Note: the PDK is modified. The flow below ran on ASAP7 with modified .lib files, in which the cells' delays, pin capacitances and power were randomly rescaled. The results are therefore not those of the original ASAP7. The other PDK files (.lef, .gds, wire RC) are unchanged.

--- src/rtl/snn_spike_aer_encoder.sv ---
// snn_spike_aer_encoder: serializes each step's spike vector into an ascending-index
// AER event stream with step timestamps and a saturating dropped-step counter.
module snn_spike_aer_encoder #(
    parameter int N   = 96,
    parameter int TSW = 16,
    parameter int DCW = 16,
    localparam int AW = (N > 1) ? $clog2(N) : 1
) (
    input  logic           clk,
    input  logic           rstn,
    input  logic           ts_clear,
    input  logic           step_valid,
    input  logic [N-1:0]   spikes_vec,
    output logic           step_ready,
    output logic           aer_valid,
    input  logic           aer_ready,
    output logic [AW-1:0]  aer_addr,
    output logic [TSW-1:0] aer_ts,
    output logic           aer_last,
    output logic [DCW-1:0] drop_cnt
);

    typedef enum logic {IDLE, SCAN} state_t;

    state_t         state_q, state_d;
    logic [N-1:0]   pend_q, pend_d, pend_clr;
    logic [TSW-1:0] ts_cnt_q, ts_cnt_d, ts_cap_q, ts_cap_d;
    logic [DCW-1:0] drop_q, drop_d;

    assign pend_clr   = pend_q & (pend_q - 1'b1);
    assign step_ready = (state_q == IDLE);
    assign aer_valid  = (state_q == SCAN);
    assign aer_last   = aer_valid && (pend_clr == '0);
    assign aer_ts     = ts_cap_q;
    assign drop_cnt   = drop_q;

    // Scanning downward leaves the lowest set bit as the final winner.
    always_comb begin
        aer_addr = '0;
        for (int i = N - 1; i >= 0; i--)
            if (pend_q[i]) aer_addr = AW'(i);
    end

    always_comb begin
        state_d  = state_q;
        pend_d   = pend_q;
        ts_cnt_d = ts_cnt_q;
        ts_cap_d = ts_cap_q;
        drop_d   = drop_q;
        if (ts_clear) begin
            ts_cnt_d = '0;
            drop_d   = '0;
        end else if (step_valid) begin
            ts_cnt_d = ts_cnt_q + 1'b1;
            if (state_q == IDLE) begin
                pend_d   = spikes_vec;
                ts_cap_d = ts_cnt_q;
                state_d  = (|spikes_vec) ? SCAN : IDLE;
            end else if (drop_q != '1) begin
                drop_d = drop_q + 1'b1;
            end
        end
        if (aer_valid && aer_ready) begin
            pend_d  = pend_clr;
            state_d = aer_last ? IDLE : SCAN;
        end
    end

    always_ff @(posedge clk or negedge rstn) begin
        if (!rstn) begin
            state_q  <= IDLE;
            pend_q   <= '0;
            ts_cnt_q <= '0;
            ts_cap_q <= '0;
            drop_q   <= '0;
        end else begin
            state_q  <= state_d;
            pend_q   <= pend_d;
            ts_cnt_q <= ts_cnt_d;
            ts_cap_q <= ts_cap_d;
            drop_q   <= drop_d;
        end
    end

endmodule
--- config.mk ---
export PLATFORM = asap7
export DESIGN_NAME = snn_spike_aer_encoder
export DESIGN_NICKNAME = d
export VERILOG_FILES = /design/src/rtl/snn_spike_aer_encoder.sv
export SDC_FILE = /design/constraint.sdc
export NUM_CORES = 1
export LEC_CHECK = 0
export BUFFER_PORTS_ARGS = -buffer_cell BUFx4_ASAP7_75t_R
export CAP_MARGIN = 15
export CORE_UTILIZATION = 64
export CORNER = TC
export DETAILED_ROUTE_END_ITERATION = 8
export GPL_TIMING_DRIVEN = 0
export MAX_ROUTING_LAYER = M5
export PLACE_DENSITY_LB_ADDON = 0.12
export SYNTH_ARGS = -nofsm -noshare
export SYNTH_HDL_FRONTEND = slang
export SYNTH_SLANG_ARGS = --single-unit
export TC_NLDM_LIB_FILES = /design/modified/asap7sc7p5t_AO_RVT_TT_nldm_211120.lib /design/modified/asap7sc7p5t_INVBUF_RVT_TT_nldm_220122.lib /design/modified/asap7sc7p5t_OA_RVT_TT_nldm_211120.lib /design/modified/asap7sc7p5t_SIMPLE_RVT_TT_nldm_211120.lib /design/modified/asap7sc7p5t_SEQ_RVT_TT_nldm_220123.lib
--- constraint.sdc ---
# times in ps, capacitances in fF
create_clock -name clk -period 1020 [get_ports clk]
set_input_delay 51 -clock clk [delete_from_list [all_inputs] [get_ports clk]]
set_output_delay 51 -clock clk [all_outputs]
set_load 0.5 [all_outputs]
--- asap7_excerpts/config.mk ---
# Excerpt of asap7/config.mk
# The design's config.mk overrides what is set with ?=.
export DONT_USE_CELLS          = *x1p*_ASAP7* *xp*_ASAP7*
export DONT_USE_CELLS          += SDF* ICG*
export IO_PLACER_H             ?= M4
export IO_PLACER_V             ?= M5
export PLACE_DENSITY ?= 0.60
export MIN_ROUTING_LAYER       ?= M2
export MIN_CLK_ROUTING_LAYER   ?= M4
export MAX_ROUTING_LAYER       ?= M7
--- asap7_excerpts/tech.lef ---
# Excerpt of asap7/lef/asap7_tech_1x_201209.lef
LAYER M2
  TYPE ROUTING ;
  DIRECTION HORIZONTAL ;
  WIDTH 0.018 ;
  PITCH 0.045 0.036 ;
END M2
LAYER M3
  TYPE ROUTING ;
  DIRECTION VERTICAL ;
  PITCH 0.036 ;
  WIDTH 0.018 ;
END M3
LAYER M4
  TYPE ROUTING ;
  DIRECTION HORIZONTAL ;
  PITCH 0.048 ;
  WIDTH 0.024 ;
END M4
LAYER M5
  TYPE ROUTING ;
  DIRECTION VERTICAL ;
  PITCH 0.048 ;
  WIDTH 0.024 ;
END M5
LAYER M6
  TYPE ROUTING ;
  DIRECTION HORIZONTAL ;
  PITCH 0.064 ;
  WIDTH 0.032 ;
END M6
LAYER M7
  TYPE ROUTING ;
  DIRECTION VERTICAL ;
  PITCH 0.064 ;
  WIDTH 0.032 ;
  TYPE ROUTING ;
  DIRECTION VERTICAL ;
END M7
# Excerpt of asap7/lef/asap7sc7p5t_28_R_1x_220121a.lef
SITE asap7sc7p5t
  CLASS CORE ;
  SIZE 0.054 BY 0.270 ;
END asap7sc7p5t
--- asap7_excerpts/setRC.tcl ---
# Excerpt of asap7/setRC.tcl
# Resistance in kohm and capacitance in fF, per um of wire. Final timing uses extracted values instead.
set_layer_rc -layer M2 -resistance 4.62311E-02 -capacitance 1.84542E-01
set_layer_rc -layer M3 -resistance 3.63251E-02 -capacitance 1.53955E-01
set_layer_rc -layer M4 -resistance 2.03083E-02 -capacitance 1.89434E-01
set_layer_rc -layer M5 -resistance 1.93005E-02 -capacitance 1.71593E-01
set_layer_rc -layer M6 -resistance 1.18619E-02 -capacitance 1.76146E-01
set_layer_rc -layer M7 -resistance 1.25311E-02 -capacitance 1.47030E-01
set_wire_rc -signal -resistance 3.23151E-02 -capacitance 1.73323E-01
set_wire_rc -clock -resistance 5.13971E-02 -capacitance 1.44549E-01
--- asap7_excerpts/modified/cells.lib ---
/* Modified .lib (not the original ASAP7 values) */
/* An excerpt, not the whole library; the values are the modified ones that the flow read. It holds,
   for a selection of cell families, the type with the most instances after synthesis. Some cells of
   the worst setup path after layout are included. Some of that path's arcs have their delay table,
   with only the index points near the path's slews and loads. Of an arc's conditions, only those
   that set its delay on the path are kept. The other tables are samples, cut to their first index
   points. Units and nominal conditions, the same in each file, are given once. Everything else is
   left out. */
/* /design/modified/asap7sc7p5t_AO_RVT_TT_nldm_211120.lib (modified) */
library (asap7sc7p5t_AO_RVT_TT_nldm_211120) {
  delay_model : table_lookup;
  capacitive_load_unit (1,ff);
  leakage_power_unit : "1pW";
  time_unit : "1ps";
  voltage_unit : "1V";
  nom_voltage : 0.7;
  lu_table_template (delay_template_7x7_x1) {
    variable_1 : input_net_transition;
    variable_2 : total_output_net_capacitance;
  }
  power_lut_template (power_template_7x7_x1) {
    variable_1 : input_transition_time;
    variable_2 : total_output_net_capacitance;
  }
  cell (AO21x1_ASAP7_75t_R) {
    area : 0.08748;
    leakage_power () {
      value : 137.106;
    }
    pin (Y) {
      direction : output;
      function : "(A1 * A2) + (B)";
      internal_power () {
        related_pin : "B";
        when : "(!A1 * !A2)";
        rise_power (power_template_7x7_x1) {
          index_1 ("5, 10, 20");
          index_2 ("0.72, 1.44");
          values ( \
            "0.057611, 0.0599218", \
            "0.0552398, 0.0574201", \
            "0.0529165, 0.054754" \
          );
        }
      }
    }
    pin (A1) {
      direction : input;
      capacitance : 0.739513;
      rise_capacitance : 0.739513;
      fall_capacitance : 0.728147;
    }
    pin (A2) {
      direction : input;
      capacitance : 0.758127;
      rise_capacitance : 0.758127;
      fall_capacitance : 0.757581;
    }
    pin (B) {
      direction : input;
      capacitance : 0.75908;
      rise_capacitance : 0.750798;
      fall_capacitance : 0.75908;
    }
  }
  cell (AO221x1_ASAP7_75t_R) {
    area : 0.1458;
    pin (Y) {
      direction : output;
      function : "(A1 * A2) + (B1 * B2) + (C)";
      timing () {
        related_pin : "B1";
        timing_sense : positive_unate;
        timing_type : combinational;
        when : "(A1 * !A2 * B2 * !C)";
        cell_rise (delay_template_7x7_x1) {
          index_1 ("5, 10, 20");
          index_2 ("0.72, 1.44");
          values ( \
            "20.514, 23.8534", \
            "21.7862, 25.1194", \
            "24.6228, 27.9432" \
          );
        }
      }
    }
    pin (A1) {
      direction : input;
      capacitance : 0.62764;
      rise_capacitance : 0.618345;
      fall_capacitance : 0.62764;
    }
    pin (A2) {
      direction : input;
      capacitance : 0.582016;
      rise_capacitance : 0.579071;
      fall_capacitance : 0.582016;
    }
    pin (B1) {
      direction : input;
      capacitance : 0.688722;
      rise_capacitance : 0.688468;
      fall_capacitance : 0.688722;
    }
    pin (B2) {
      direction : input;
      capacitance : 0.644989;
      rise_capacitance : 0.644989;
      fall_capacitance : 0.637609;
    }
    pin (C) {
      direction : input;
      capacitance : 0.640605;
      rise_capacitance : 0.632085;
      fall_capacitance : 0.640605;
    }
  }
}
/* /design/modified/asap7sc7p5t_INVBUF_RVT_TT_nldm_220122.lib (modified) */
library (asap7sc7p5t_INVBUF_RVT_TT_nldm_211120) {
  lu_table_template (delay_template_7x7_x1) {
    variable_1 : input_net_transition;
    variable_2 : total_output_net_capacitance;
  }
  cell (BUFx2_ASAP7_75t_R) {
    area : 0.0729;
    leakage_power () {
      value : 201.91;
    }
    pin (Y) {
      direction : output;
      function : "A";
    }
    pin (A) {
      direction : input;
      capacitance : 0.790733;
      rise_capacitance : 0.790733;
      fall_capacitance : 0.79066;
    }
  }
  cell (BUFx4_ASAP7_75t_R) {
    area : 0.10206;
    pin (Y) {
      direction : output;
      function : "A";
      timing () {
        related_pin : "A";
        timing_sense : positive_unate;
        timing_type : combinational;
        cell_rise (delay_template_7x7_x1) {
          index_1 ("5, 10, 20, 40");
          index_2 ("2.88, 5.76");
          values ( \
            "22.3332, 25.9285", \
            "23.8843, 27.6375", \
            "27.2385, 30.8183", \
            "33.474, 37.0542" \
          );
        }
      }
    }
    pin (A) {
      direction : input;
      capacitance : 0.797351;
      rise_capacitance : 0.797351;
      fall_capacitance : 0.797119;
    }
  }
  cell (INVx1_ASAP7_75t_R) {
    area : 0.04374;
    leakage_power () {
      value : 67.018;
    }
    pin (Y) {
      direction : output;
      function : "!A";
      timing () {
        related_pin : "A";
        timing_sense : negative_unate;
        timing_type : combinational;
        cell_rise (delay_template_7x7_x1) {
          index_1 ("5, 10, 20");
          index_2 ("0.72, 1.44, 2.88");
          values ( \
            "5.80201, 8.26665, 13.0834", \
            "7.30746, 9.75736, 14.5428", \
            "9.73829, 12.8256, 17.7783" \
          );
        }
      }
    }
    pin (A) {
      direction : input;
      capacitance : 0.855501;
      rise_capacitance : 0.855501;
      fall_capacitance : 0.855113;
    }
  }
}
/* /design/modified/asap7sc7p5t_OA_RVT_TT_nldm_211120.lib (modified) */
library (asap7sc7p5t_OA_RVT_TT_nldm_211120) {
  lu_table_template (delay_template_7x7_x1) {
    variable_1 : input_net_transition;
    variable_2 : total_output_net_capacitance;
  }
  power_lut_template (power_template_7x7_x1) {
    variable_1 : input_transition_time;
    variable_2 : total_output_net_capacitance;
  }
  cell (OA211x2_ASAP7_75t_R) {
    area : 0.11664;
    pin (Y) {
      direction : output;
      function : "(A1 * B * C) + (A2 * B * C)";
      timing () {
        related_pin : "A1";
        timing_sense : positive_unate;
        timing_type : combinational;
        cell_fall (delay_template_7x7_x1) {
          index_1 ("5, 10, 20, 40, 80");
          index_2 ("1.44, 2.88, 5.76");
          values ( \
            "32.0107, 36.012, 42.4505", \
            "33.2327, 37.204, 43.6226", \
            "35.5988, 39.591, 46.0328", \
            "40.616, 44.5565, 50.9464", \
            "48.8805, 53.0457, 59.6387" \
          );
        }
      }
      timing () {
        related_pin : "A2";
        timing_sense : positive_unate;
        timing_type : combinational;
        cell_fall (delay_template_7x7_x1) {
          index_1 ("10, 20, 40");
          index_2 ("1.44, 2.88");
          values ( \
            "33.2159, 37.2141", \
            "36.1514, 40.1452", \
            "42.8785, 46.8228" \
          );
        }
      }
    }
    pin (A1) {
      direction : input;
      capacitance : 0.600353;
      rise_capacitance : 0.594241;
      fall_capacitance : 0.600353;
    }
    pin (A2) {
      direction : input;
      capacitance : 0.635797;
      rise_capacitance : 0.635481;
      fall_capacitance : 0.635797;
    }
    pin (B) {
      direction : input;
      capacitance : 0.484389;
      rise_capacitance : 0.484389;
      fall_capacitance : 0.476685;
    }
    pin (C) {
      direction : input;
      capacitance : 0.497478;
      rise_capacitance : 0.497478;
      fall_capacitance : 0.486903;
    }
  }
  cell (OA21x2_ASAP7_75t_R) {
    area : 0.10206;
    leakage_power () {
      value : 353.866;
    }
    pin (Y) {
      direction : output;
      function : "(A1 * B) + (A2 * B)";
      internal_power () {
        related_pin : "B";
        when : "(!A1 * A2)";
        rise_power (power_template_7x7_x1) {
          index_1 ("5, 10, 20");
          index_2 ("1.44, 2.88, 5.76");
          values ( \
            "0.123575, 0.129547, 0.135606", \
            "0.120941, 0.126732, 0.132946", \
            "0.117963, 0.120645, 0.127393" \
          );
        }
      }
    }
    pin (A1) {
      direction : input;
      capacitance : 0.682261;
      rise_capacitance : 0.672988;
      fall_capacitance : 0.682261;
    }
    pin (A2) {
      direction : input;
      capacitance : 0.719416;
      rise_capacitance : 0.718227;
      fall_capacitance : 0.719416;
    }
    pin (B) {
      direction : input;
      capacitance : 0.704364;
      rise_capacitance : 0.704364;
      fall_capacitance : 0.695087;
    }
  }
  cell (OAI21x1_ASAP7_75t_R) {
    area : 0.11664;
    pin (Y) {
      direction : output;
      function : "(!A1 * !A2) + (!B)";
      timing () {
        related_pin : "A1";
        timing_sense : negative_unate;
        timing_type : combinational;
        cell_rise (delay_template_7x7_x1) {
          index_1 ("10, 20");
          index_2 ("0.72, 1.44");
          values ( \
            "11.9671, 14.8743", \
            "15.1452, 18.2032" \
          );
        }
      }
    }
    pin (A1) {
      direction : input;
      capacitance : 1.36825;
      rise_capacitance : 1.36825;
      fall_capacitance : 1.34937;
    }
    pin (A2) {
      direction : input;
      capacitance : 1.17157;
      rise_capacitance : 1.17157;
      fall_capacitance : 1.17148;
    }
    pin (B) {
      direction : input;
      capacitance : 1.53835;
      rise_capacitance : 1.53572;
      fall_capacitance : 1.53835;
    }
  }
}
/* /design/modified/asap7sc7p5t_SIMPLE_RVT_TT_nldm_211120.lib (modified) */
library (asap7sc7p5t_SIMPLE_RVT_TT_nldm_211120) {
  lu_table_template (delay_template_7x7_x1) {
    variable_1 : input_net_transition;
    variable_2 : total_output_net_capacitance;
  }
  cell (AND3x1_ASAP7_75t_R) {
    area : 0.08748;
    leakage_power () {
      value : 146.102;
    }
    pin (Y) {
      direction : output;
      function : "(A * B * C)";
      timing () {
        related_pin : "A";
        timing_sense : positive_unate;
        timing_type : combinational;
        cell_rise (delay_template_7x7_x1) {
          index_1 ("5, 10, 20");
          index_2 ("0.72, 1.44");
          values ( \
            "18.6177, 21.8328", \
            "19.7192, 22.9744", \
            "22.1553, 25.317" \
          );
        }
      }
    }
    pin (A) {
      direction : input;
      capacitance : 0.60155;
      rise_capacitance : 0.600884;
      fall_capacitance : 0.60155;
    }
    pin (B) {
      direction : input;
      capacitance : 0.564075;
      rise_capacitance : 0.564075;
      fall_capacitance : 0.551923;
    }
    pin (C) {
      direction : input;
      capacitance : 0.563336;
      rise_capacitance : 0.563336;
      fall_capacitance : 0.550063;
    }
  }
  cell (MAJx2_ASAP7_75t_R) {
    area : 0.13122;
    leakage_power () {
      value : 208.439;
    }
    pin (Y) {
      direction : output;
      function : "(A * B) + (A * C) + (B * C)";
      timing () {
        related_pin : "A";
        timing_sense : positive_unate;
        timing_type : combinational;
        cell_rise (delay_template_7x7_x1) {
          index_1 ("5, 10");
          index_2 ("1.44, 2.88");
          values ( \
            "18.7536, 22.0814", \
            "20.0302, 23.3513" \
          );
        }
      }
    }
    pin (A) {
      direction : input;
      capacitance : 0.645427;
      rise_capacitance : 0.645034;
      fall_capacitance : 0.645427;
    }
    pin (B) {
      direction : input;
      capacitance : 1.21793;
      rise_capacitance : 1.20827;
      fall_capacitance : 1.21793;
    }
    pin (C) {
      direction : input;
      capacitance : 1.03573;
      rise_capacitance : 1.03573;
      fall_capacitance : 1.03483;
    }
  }
  cell (NAND2x1_ASAP7_75t_R) {
    area : 0.08748;
    leakage_power () {
      value : 126.817;
    }
    pin (Y) {
      direction : output;
      function : "(!A) + (!B)";
      timing () {
        related_pin : "A";
        timing_sense : negative_unate;
        timing_type : combinational;
        cell_fall (delay_template_7x7_x1) {
          index_1 ("40, 80, 160");
          index_2 ("0.72, 1.44, 2.88");
          values ( \
            "15.0735, 18.5924, 24.5181", \
            "18.5651, 23.3847, 30.9683", \
            "21.767, 28.5997, 39.2389" \
          );
        }
      }
    }
    pin (A) {
      direction : input;
      capacitance : 1.0793;
      rise_capacitance : 1.0793;
      fall_capacitance : 1.03983;
    }
    pin (B) {
      direction : input;
      capacitance : 1.07946;
      rise_capacitance : 1.07784;
      fall_capacitance : 1.07946;
    }
  }
  cell (NOR2x1_ASAP7_75t_R) {
    area : 0.08748;
    leakage_power () {
      value : 148.534;
    }
    pin (Y) {
      direction : output;
      function : "(!A * !B)";
      timing () {
        related_pin : "A";
        timing_sense : negative_unate;
        timing_type : combinational;
        cell_rise (delay_template_7x7_x1) {
          index_1 ("5, 10, 20");
          index_2 ("0.72, 1.44, 2.88");
          values ( \
            "8.07165, 10.5117, 15.3186", \
            "9.37932, 11.8386, 16.6705", \
            "11.4555, 14.1921, 19.0499" \
          );
        }
      }
    }
    pin (A) {
      direction : input;
      capacitance : 1.20163;
      rise_capacitance : 1.15649;
      fall_capacitance : 1.20163;
    }
    pin (B) {
      direction : input;
      capacitance : 1.22062;
      rise_capacitance : 1.22062;
      fall_capacitance : 1.21765;
    }
  }
  cell (OR4x1_ASAP7_75t_R) {
    area : 0.10206;
    leakage_power () {
      value : 191.866;
    }
    pin (Y) {
      direction : output;
      function : "(A) + (B) + (C) + (D)";
      timing () {
        related_pin : "A";
        timing_sense : positive_unate;
        timing_type : combinational;
        cell_rise (delay_template_7x7_x1) {
          index_1 ("5, 10, 20");
          index_2 ("0.72, 1.44, 2.88");
          values ( \
            "20.3797, 25.0089, 33.8017", \
            "22.939, 27.5463, 36.3472", \
            "27.3405, 31.9505, 40.7629" \
          );
        }
      }
    }
    pin (A) {
      direction : input;
      capacitance : 0.804836;
      rise_capacitance : 0.804836;
      fall_capacitance : 0.799872;
    }
    pin (B) {
      direction : input;
      capacitance : 0.745004;
      rise_capacitance : 0.73045;
      fall_capacitance : 0.745004;
    }
    pin (C) {
      direction : input;
      capacitance : 0.739499;
      rise_capacitance : 0.724989;
      fall_capacitance : 0.739499;
    }
    pin (D) {
      direction : input;
      capacitance : 0.765763;
      rise_capacitance : 0.748969;
      fall_capacitance : 0.765763;
    }
  }
  cell (TIEHIx1_ASAP7_75t_R) {
    area : 0.04374;
    leakage_power () {
      value : 1.13111;
    }
    pin (H) {
      direction : output;
      function : "1";
    }
  }
  cell (XNOR2x2_ASAP7_75t_R) {
    area : 0.16038;
    leakage_power () {
      value : 314.594;
    }
    pin (Y) {
      direction : output;
      function : "(A * B) + (!A * !B)";
      timing () {
        related_pin : "A";
        timing_sense : positive_unate;
        timing_type : combinational;
        when : "B";
        cell_rise (delay_template_7x7_x1) {
          index_1 ("5, 10, 20");
          index_2 ("1.44, 2.88");
          values ( \
            "18.9925, 22.1977", \
            "19.9939, 23.1987", \
            "21.9437, 25.1379" \
          );
        }
      }
    }
    pin (A) {
      direction : input;
      capacitance : 1.45898;
      rise_capacitance : 1.45259;
      fall_capacitance : 1.45898;
    }
    pin (B) {
      direction : input;
      capacitance : 1.41052;
      rise_capacitance : 1.41052;
      fall_capacitance : 1.25365;
    }
  }
}
/* /design/modified/asap7sc7p5t_SEQ_RVT_TT_nldm_220123.lib (modified) */
library (asap7sc7p5t_SEQ_RVT_TT_nldm_220123) {
  lu_table_template (delay_template_7x7) {
    variable_1 : input_net_transition;
    variable_2 : total_output_net_capacitance;
  }
  power_lut_template (passive_power_template_7x1) {
    variable_1 : input_transition_time;
  }
  cell (DFFASRHQNx1_ASAP7_75t_R) {
    area : 0.37908;
    leakage_power () {
      value : 386.664;
    }
    pin (QN) {
      direction : output;
      function : "IQN";
      timing () {
        related_pin : "CLK";
        timing_sense : non_unate;
        timing_type : rising_edge;
        cell_rise (delay_template_7x7) {
          index_1 ("10, 20, 40");
          index_2 ("5.76, 11.52");
          values ( \
            "92.9642, 120.885", \
            "96.8265, 124.77", \
            "103.241, 131.157" \
          );
        }
      }
    }
    pin (CLK) {
      direction : input;
      capacitance : 0.569366;
      rise_capacitance : 0.569366;
      fall_capacitance : 0.567148;
      internal_power () {
        when : "(!D * !RESETN * !SETN * !QN)";
        rise_power (passive_power_template_7x1) {
          index_1 ("5, 10");
          values ( \
            "0.18958, 0.187517" \
          );
        }
      }
    }
    pin (D) {
      direction : input;
      capacitance : 0.690865;
      rise_capacitance : 0.690865;
      fall_capacitance : 0.687269;
    }
    pin (RESETN) {
      direction : input;
      capacitance : 0.909942;
      rise_capacitance : 0.909942;
      fall_capacitance : 0.906909;
    }
    pin (SETN) {
      direction : input;
      capacitance : 1.32772;
      rise_capacitance : 1.32501;
      fall_capacitance : 1.32772;
    }
    ff (IQN,IQNN) {
      clear : "!SETN";
      clocked_on : "CLK";
      next_state : "!D";
      preset : "!RESETN";
    }
  }
}
Results with the modified .lib:
The excerpt's cells in the synthesized netlist

Instances and area:

| cell type                     | number | area of all instances (µm²) |
|---|---|---|
| AO21x1                        | 163    | 14.259 |
| DFFASRHQNx1                   | 145    | 54.967 |
| INVx1                         | 92     | 4.024 |
| AND3x1                        | 89     | 7.786 |
| OA21x2                        | 84     | 8.573 |
| NAND2x1                       | 70     | 6.124 |
| OA211x2                       | 44     | 5.132 |
| NOR2x1                        | 44     | 3.849 |
| BUFx2                         | 44     | 3.208 |
| OAI21x1                       | 41     | 4.782 |
| OR4x1                         | 20     | 2.041 |
| MAJx2                         | 7      | 0.919 |
| AO221x1                       | 5      | 0.729 |
| XNOR2x2                       | 4      | 0.642 |
| TIEHIx1                       | 1      | 0.044 |
| types not in the excerpt (16) | 193    | 20.951 |
| total                         | 1046   | 138.029 |

Cell delays on the worst setup path of the routed design

With extracted wires. A load is pins plus wire; the timer also models wire resistance, so a delay can differ from the table's value at that load.

Kind: reg-to-output
Clock arrival at the launching flip-flop: 97.7 ps

Arc by arc:

| cell type   | timing arc | transitions  | input wire delay (ps) | input transition (ps) | fanout | output load (fF) | arc delay (ps) |
|---|---|---|---|---|---|---|---|
| DFFASRHQNx1 | CLK -> QN  | rise -> rise | 0.0                   | 19.6                  | 8      | 7.53             | 104.8 |
| NAND2x1     | A -> Y     | rise -> fall | 1.0                   | 92.9                  | 1      | 0.67             | 18.7 |
| OA211x2     | A1 -> Y    | fall -> fall | 0.0                   | 22.4                  | 1      | 0.96             | 34.9 |
| OA211x2     | A2 -> Y    | fall -> fall | 0.1                   | 14.6                  | 1      | 0.78             | 32.7 |
| OA211x2     | A2 -> Y    | fall -> fall | 0.1                   | 14.1                  | 1      | 0.72             | 32.4 |
| OA211x2     | A2 -> Y    | fall -> fall | 0.1                   | 14.1                  | 1      | 0.80             | 32.6 |
| OA211x2     | A2 -> Y    | fall -> fall | 0.1                   | 14.2                  | 1      | 0.97             | 33.1 |
| OA211x2     | A2 -> Y    | fall -> fall | 0.1                   | 14.5                  | 1      | 0.71             | 32.5 |
| OA211x2     | A2 -> Y    | fall -> fall | 0.1                   | 13.7                  | 1      | 1.13             | 33.4 |
| OA211x2     | A2 -> Y    | fall -> fall | 0.1                   | 15.6                  | 1      | 0.96             | 33.5 |
| OA211x2     | A2 -> Y    | fall -> fall | 0.1                   | 14.9                  | 1      | 0.94             | 33.2 |
| OA211x2     | A2 -> Y    | fall -> fall | 0.1                   | 14.3                  | 1      | 0.77             | 32.6 |
| OA211x2     | A2 -> Y    | fall -> fall | 0.1                   | 14.9                  | 1      | 0.90             | 33.1 |
| OA211x2     | A2 -> Y    | fall -> fall | 0.1                   | 14.6                  | 1      | 1.30             | 34.1 |
| OA211x2     | A2 -> Y    | fall -> fall | 0.2                   | 16.4                  | 1      | 1.12             | 34.2 |
| OA211x2     | A2 -> Y    | fall -> fall | 0.2                   | 15.6                  | 1      | 1.09             | 33.9 |
| OA21x2      | A2 -> Y    | fall -> fall | 0.1                   | 15.1                  | 1      | 0.90             | 25.7 |
| OA211x2     | A1 -> Y    | fall -> fall | 0.1                   | 9.6                   | 1      | 1.73             | 33.8 |
| OAI21x1     | A1 -> Y    | fall -> rise | 0.3                   | 17.9                  | 1      | 1.09             | 16.0 |
| AO221x1     | B1 -> Y    | rise -> rise | 0.2                   | 19.0                  | 1      | 1.13             | 26.1 |
| OA211x2     | A2 -> Y    | rise -> rise | 0.1                   | 15.1                  | 1      | 1.21             | 28.1 |
| BUFx4       | A -> Y     | rise -> rise | 0.2                   | 13.3                  | 1      | 0.63             | 22.1 |

Data arrival time: 842.8 ps
Data required time: 969.0 ps
Setup slack: 126.2 ps

Results with the modified .lib:
==> run summary <==
* **setup bufs post-CTS** 0
* **Final Hold Violating Endpoints** 0
* **status** finished, final reports clean
* **arrival time of the worst setup path** 843 ps
* **area of the die** 278 sq um
* **core box area** 213 sq um
* **number of antenna cells inserted** 0
* **portion of the post-synthesis area used by sequential elements** 39.8%
* **leakage component of the power** 225 nW
* **critical path launch point type** flip-flop
* **clock edge transition at the registers on the reported setup and hold paths** 20 ps
* **height of the die** 16.7 um
* **M4 WL** 652 um
* **cell occurring most often along the worst timing path** OA211x2_ASAP7_75t_R
* **via count** 13300
* **final net count** 1648
* **Setup Viol. Count Final** 0
* **startpoint-to-endpoint class of the critical path** reg2out
* **clock latency at the later pin of the worst-skew pair** 100 ps
* **clock sink count** 145
* **count of mapped cells out of synthesis** 1046
* **maximum clock frequency** 1120 MHz
* **TritonCTS clock tree** done
* **slew margin rel.** 42.8%
* **1st-iter DRT viols** 380
* **Longest Clk Path Bufs** 2
* **Main synth FF type** DFFASRHQNx1_ASAP7_75t_R
* **max_cap viols** 0
* **number of global-route vias before repair** 12100
* **Fin Clk Skew** 11.9 ps
* **Min-Delay Path Class** in2reg
* **initial core utilization** 64.7%
* **power per cell area** 4680 mW/mm^2
* **Worst IR Drop VDD** 2.16 mV
* **worst-path cell chain** NAND2x1 > OA211x2 > OA211x2 > OA211x2 > OA211x2 > OA211x2 > OA211x2 > OA211x2 > OA211x2 > OA211x2 > OA211x2 > OA211x2 > OA211x2 > OA211x2 > OA211x2 > OA21x2 > OA211x2 > OAI21x1 > AO221x1 > OA211x2 > BUFx4
* **commonest non-fill, non-tap cell in the layout** BUFx2_ASAP7_75t_R
* **clock tree root driver cell** BUFx4_ASAP7_75t_R
* **aggregate negative setup slack** 0 ps
* **fraction of registers with async set or reset after synthesis** 100%
* **number of CTS-inserted buffers** 17
* **Yosys warning count** 1
* **H-tree depth** 4
* **final count of pins violating max slew** 0
* **DR WL M3** 2100 um
* **Avg WL per Cell** 2.44 um
* **worst setup slack after placement** 238 ps
* **netlist area before placement** 138 sq um
* **combined global-route utilization of all metal layers** 23.0%
* **slowest CP cell** DFFASRHQNx1_ASAP7_75t_R
* **Total Routed Length** 4060 um
* **critical-path maximum fanout** 8
* **remaining antenna violation count** 0
* **clock period minus final worst setup slack** 894 ps
* **Residual DRC** 0
* **family with the most delay on the worst path** compound AO/OA/AOI/OAI gates
* **RSZ-0062 raised after global routing** no
* **final period utilization** 87.6%
* **share of cells above drive strength 1** 39.2%
* **required time worst endpoint** 969 ps
* **maximum number of pins on one net before global-route repair** 60
* **post-detail-place hpwl** 2760 um
* **overall die width** 16.7 um
* **num rows** 54
* **M2 Routed Length** 1140 um
* **post-cts gate resize count** 0
* **# port buffers** 142
* **mean cell area of the mapped netlist** 0.132 sq um
* **ports placed on the boundary** 143
* **kind of capture point of the worst setup path** primary output
* **final setup slack of the worst path** 126 ps
* **largest incremental delay on the critical path** 105 ps
* **first-pass GRT wire length** 6350 um
* **Buf/Inv on CP** 1
* **DR pass1 iterations** 5
* **Cell variety after synth** 31
* **leading cell types in the layout, fill and taps excluded** 238 x BUFx2_ASAP7_75t_R, 163 x AO21x1_ASAP7_75t_R, 145 x DFFASRHQNx1_ASAP7_75t_R, 145 x TIEHIx1_ASAP7_75t_R, 142 x BUFx4_ASAP7_75t_R
* **actual slew at the worst max-slew pin** 183 ps
* **area added between synthesis and finish** 33.3%
* **RD Place Congestion** 0.689
* **GR Overflow Total** 0
* **number of storage elements in the synthesis netlist** 145
* **mean number of vias per cell** 7.96
[worst min-delay path, stage by stage]
cell	delay, ps
BUFx4_ASAP7_75t_R	22
NAND2x1_ASAP7_75t_R	13
OA211x2_ASAP7_75t_R	25
AOI21x1_ASAP7_75t_R	7
[flip-flops by register name, indices dropped and copies added, names as in the netlist]
name       cells
drop_cnt      16
pend_q        96
aer_ts        16
ts_cnt_q      16
aer_valid      1
[cell usage after synthesis, drive strengths merged, types with 5 or more instances]
library cell  number  share of area, %
AND4              33               2.4
OAI21             41               3.5
INV               93               3.0
AO21             163                10
AND2              39               2.5
OR4               20               1.5
NAND2             70               4.4
OA211             44               3.7
MAJ                7              0.67
AND5               7              0.59
AO22              14               1.3
BUF               44               2.3
AND3              89               5.6
OR3               18               1.1
AO221              5              0.53
AOI22              6              0.63
OA21              84               6.2
OR5               13               1.1
OR2                9              0.57
DFFASRHQN        145                40
OA22               6              0.63
AOI21             37               3.1
NOR2              44               2.8
[metal layers]
| layer | up-vias | GRT usage [%] | part of all wire, % |
|---|---|---|---|
| M3 | 1507 | 38.2 | 52 |
| M2 | 6935 | 38.9 | 28 |
| M1 | 4640 | - | - |
| M5 | 0 | 4.64 | 4.2 |
| M7 | - | - | 0 |
| M4 | 197 | 4.54 | 16 |
| M6 | 0 | - | 0 |
[kinds of logic after synthesis]
family | count (synthesis) | share of synthesized area [%]
DFF | 145 | 39.8
AOI/OAI and AO/OA | 404 | 30.4
and+or+nand+nor | 344 | 22.9
buffers and inverters | 137 | 5.28
adders and majority gates | 7 | 0.665
other | 1 | 0.0317
xor gates and xnor gates | 8 | 0.930
[path summary, 6_finish.rpt]
kind | depth (start not counted) | slack (ps) | end | start
min in group asynchronous | 5 | 13 | pend_q[56] | rstn
max in group asynchronous | 5 | 914 | pend_q[15] | rstn
setup / recovery | 21 | 126 | aer_addr[1] | pend_q[92]
setup reg to reg | 12 | 294 | drop_cnt[14] | drop_cnt[4]
hold reg to reg | 2 | 81 | aer_ts[9] | aer_ts[9]
hold / removal | 4 | 2 | pend_q[5] | spikes_vec[5]
[area by class of cell]
| class | instances | area, sq um |
|---|---|---|
| plain buffers | 44 | 3.21 |
| tie cells | 145 | 6.34 |
| clock inverters | 15 | 3.69 |
| repair buffers | 338 | 29.5 |
| fillers | 870 | 29.3 |
| inverters | 93 | 4.08 |
| well taps | 108 | 3.15 |
| flip-flops and latches | 145 | 55.0 |
| clock buffers | 17 | 3.37 |
| multi-input cells | 763 | 75.7 |
[stage by stage]
step	util (%)	power (mW)	cells	hold slack [ps]	cell area, sq um
after CTS	86.3	0.845	1668	1.38	184
after detailed placement	76.3	0.677	1442	58.5	163
after global placement	75.9	0.673	1440	71.5	162
after global routing	86.3	0.884	1668	0.879	184
after floorplan	-	0.573	1190	26.7	144
final	86.3	0.861	1668	1.83	184
[where the power goes]
| group | total (mW) | switching [mW] | internal (mW) |
|---|---|---|---|
| Sequential | 0.157 | 0.0472 | 0.110 |
| Clock | 0.158 | 0.111 | 0.0471 |
| Combinational | 0.545 | 0.321 | 0.224 |
[repair_timing]
action	CTS	global route
hold buffers	194	0
endpoints found under the setup margin	0	0
hold endpoints to repair	132	0
Note: power is estimated with default switching activity, not from simulation.
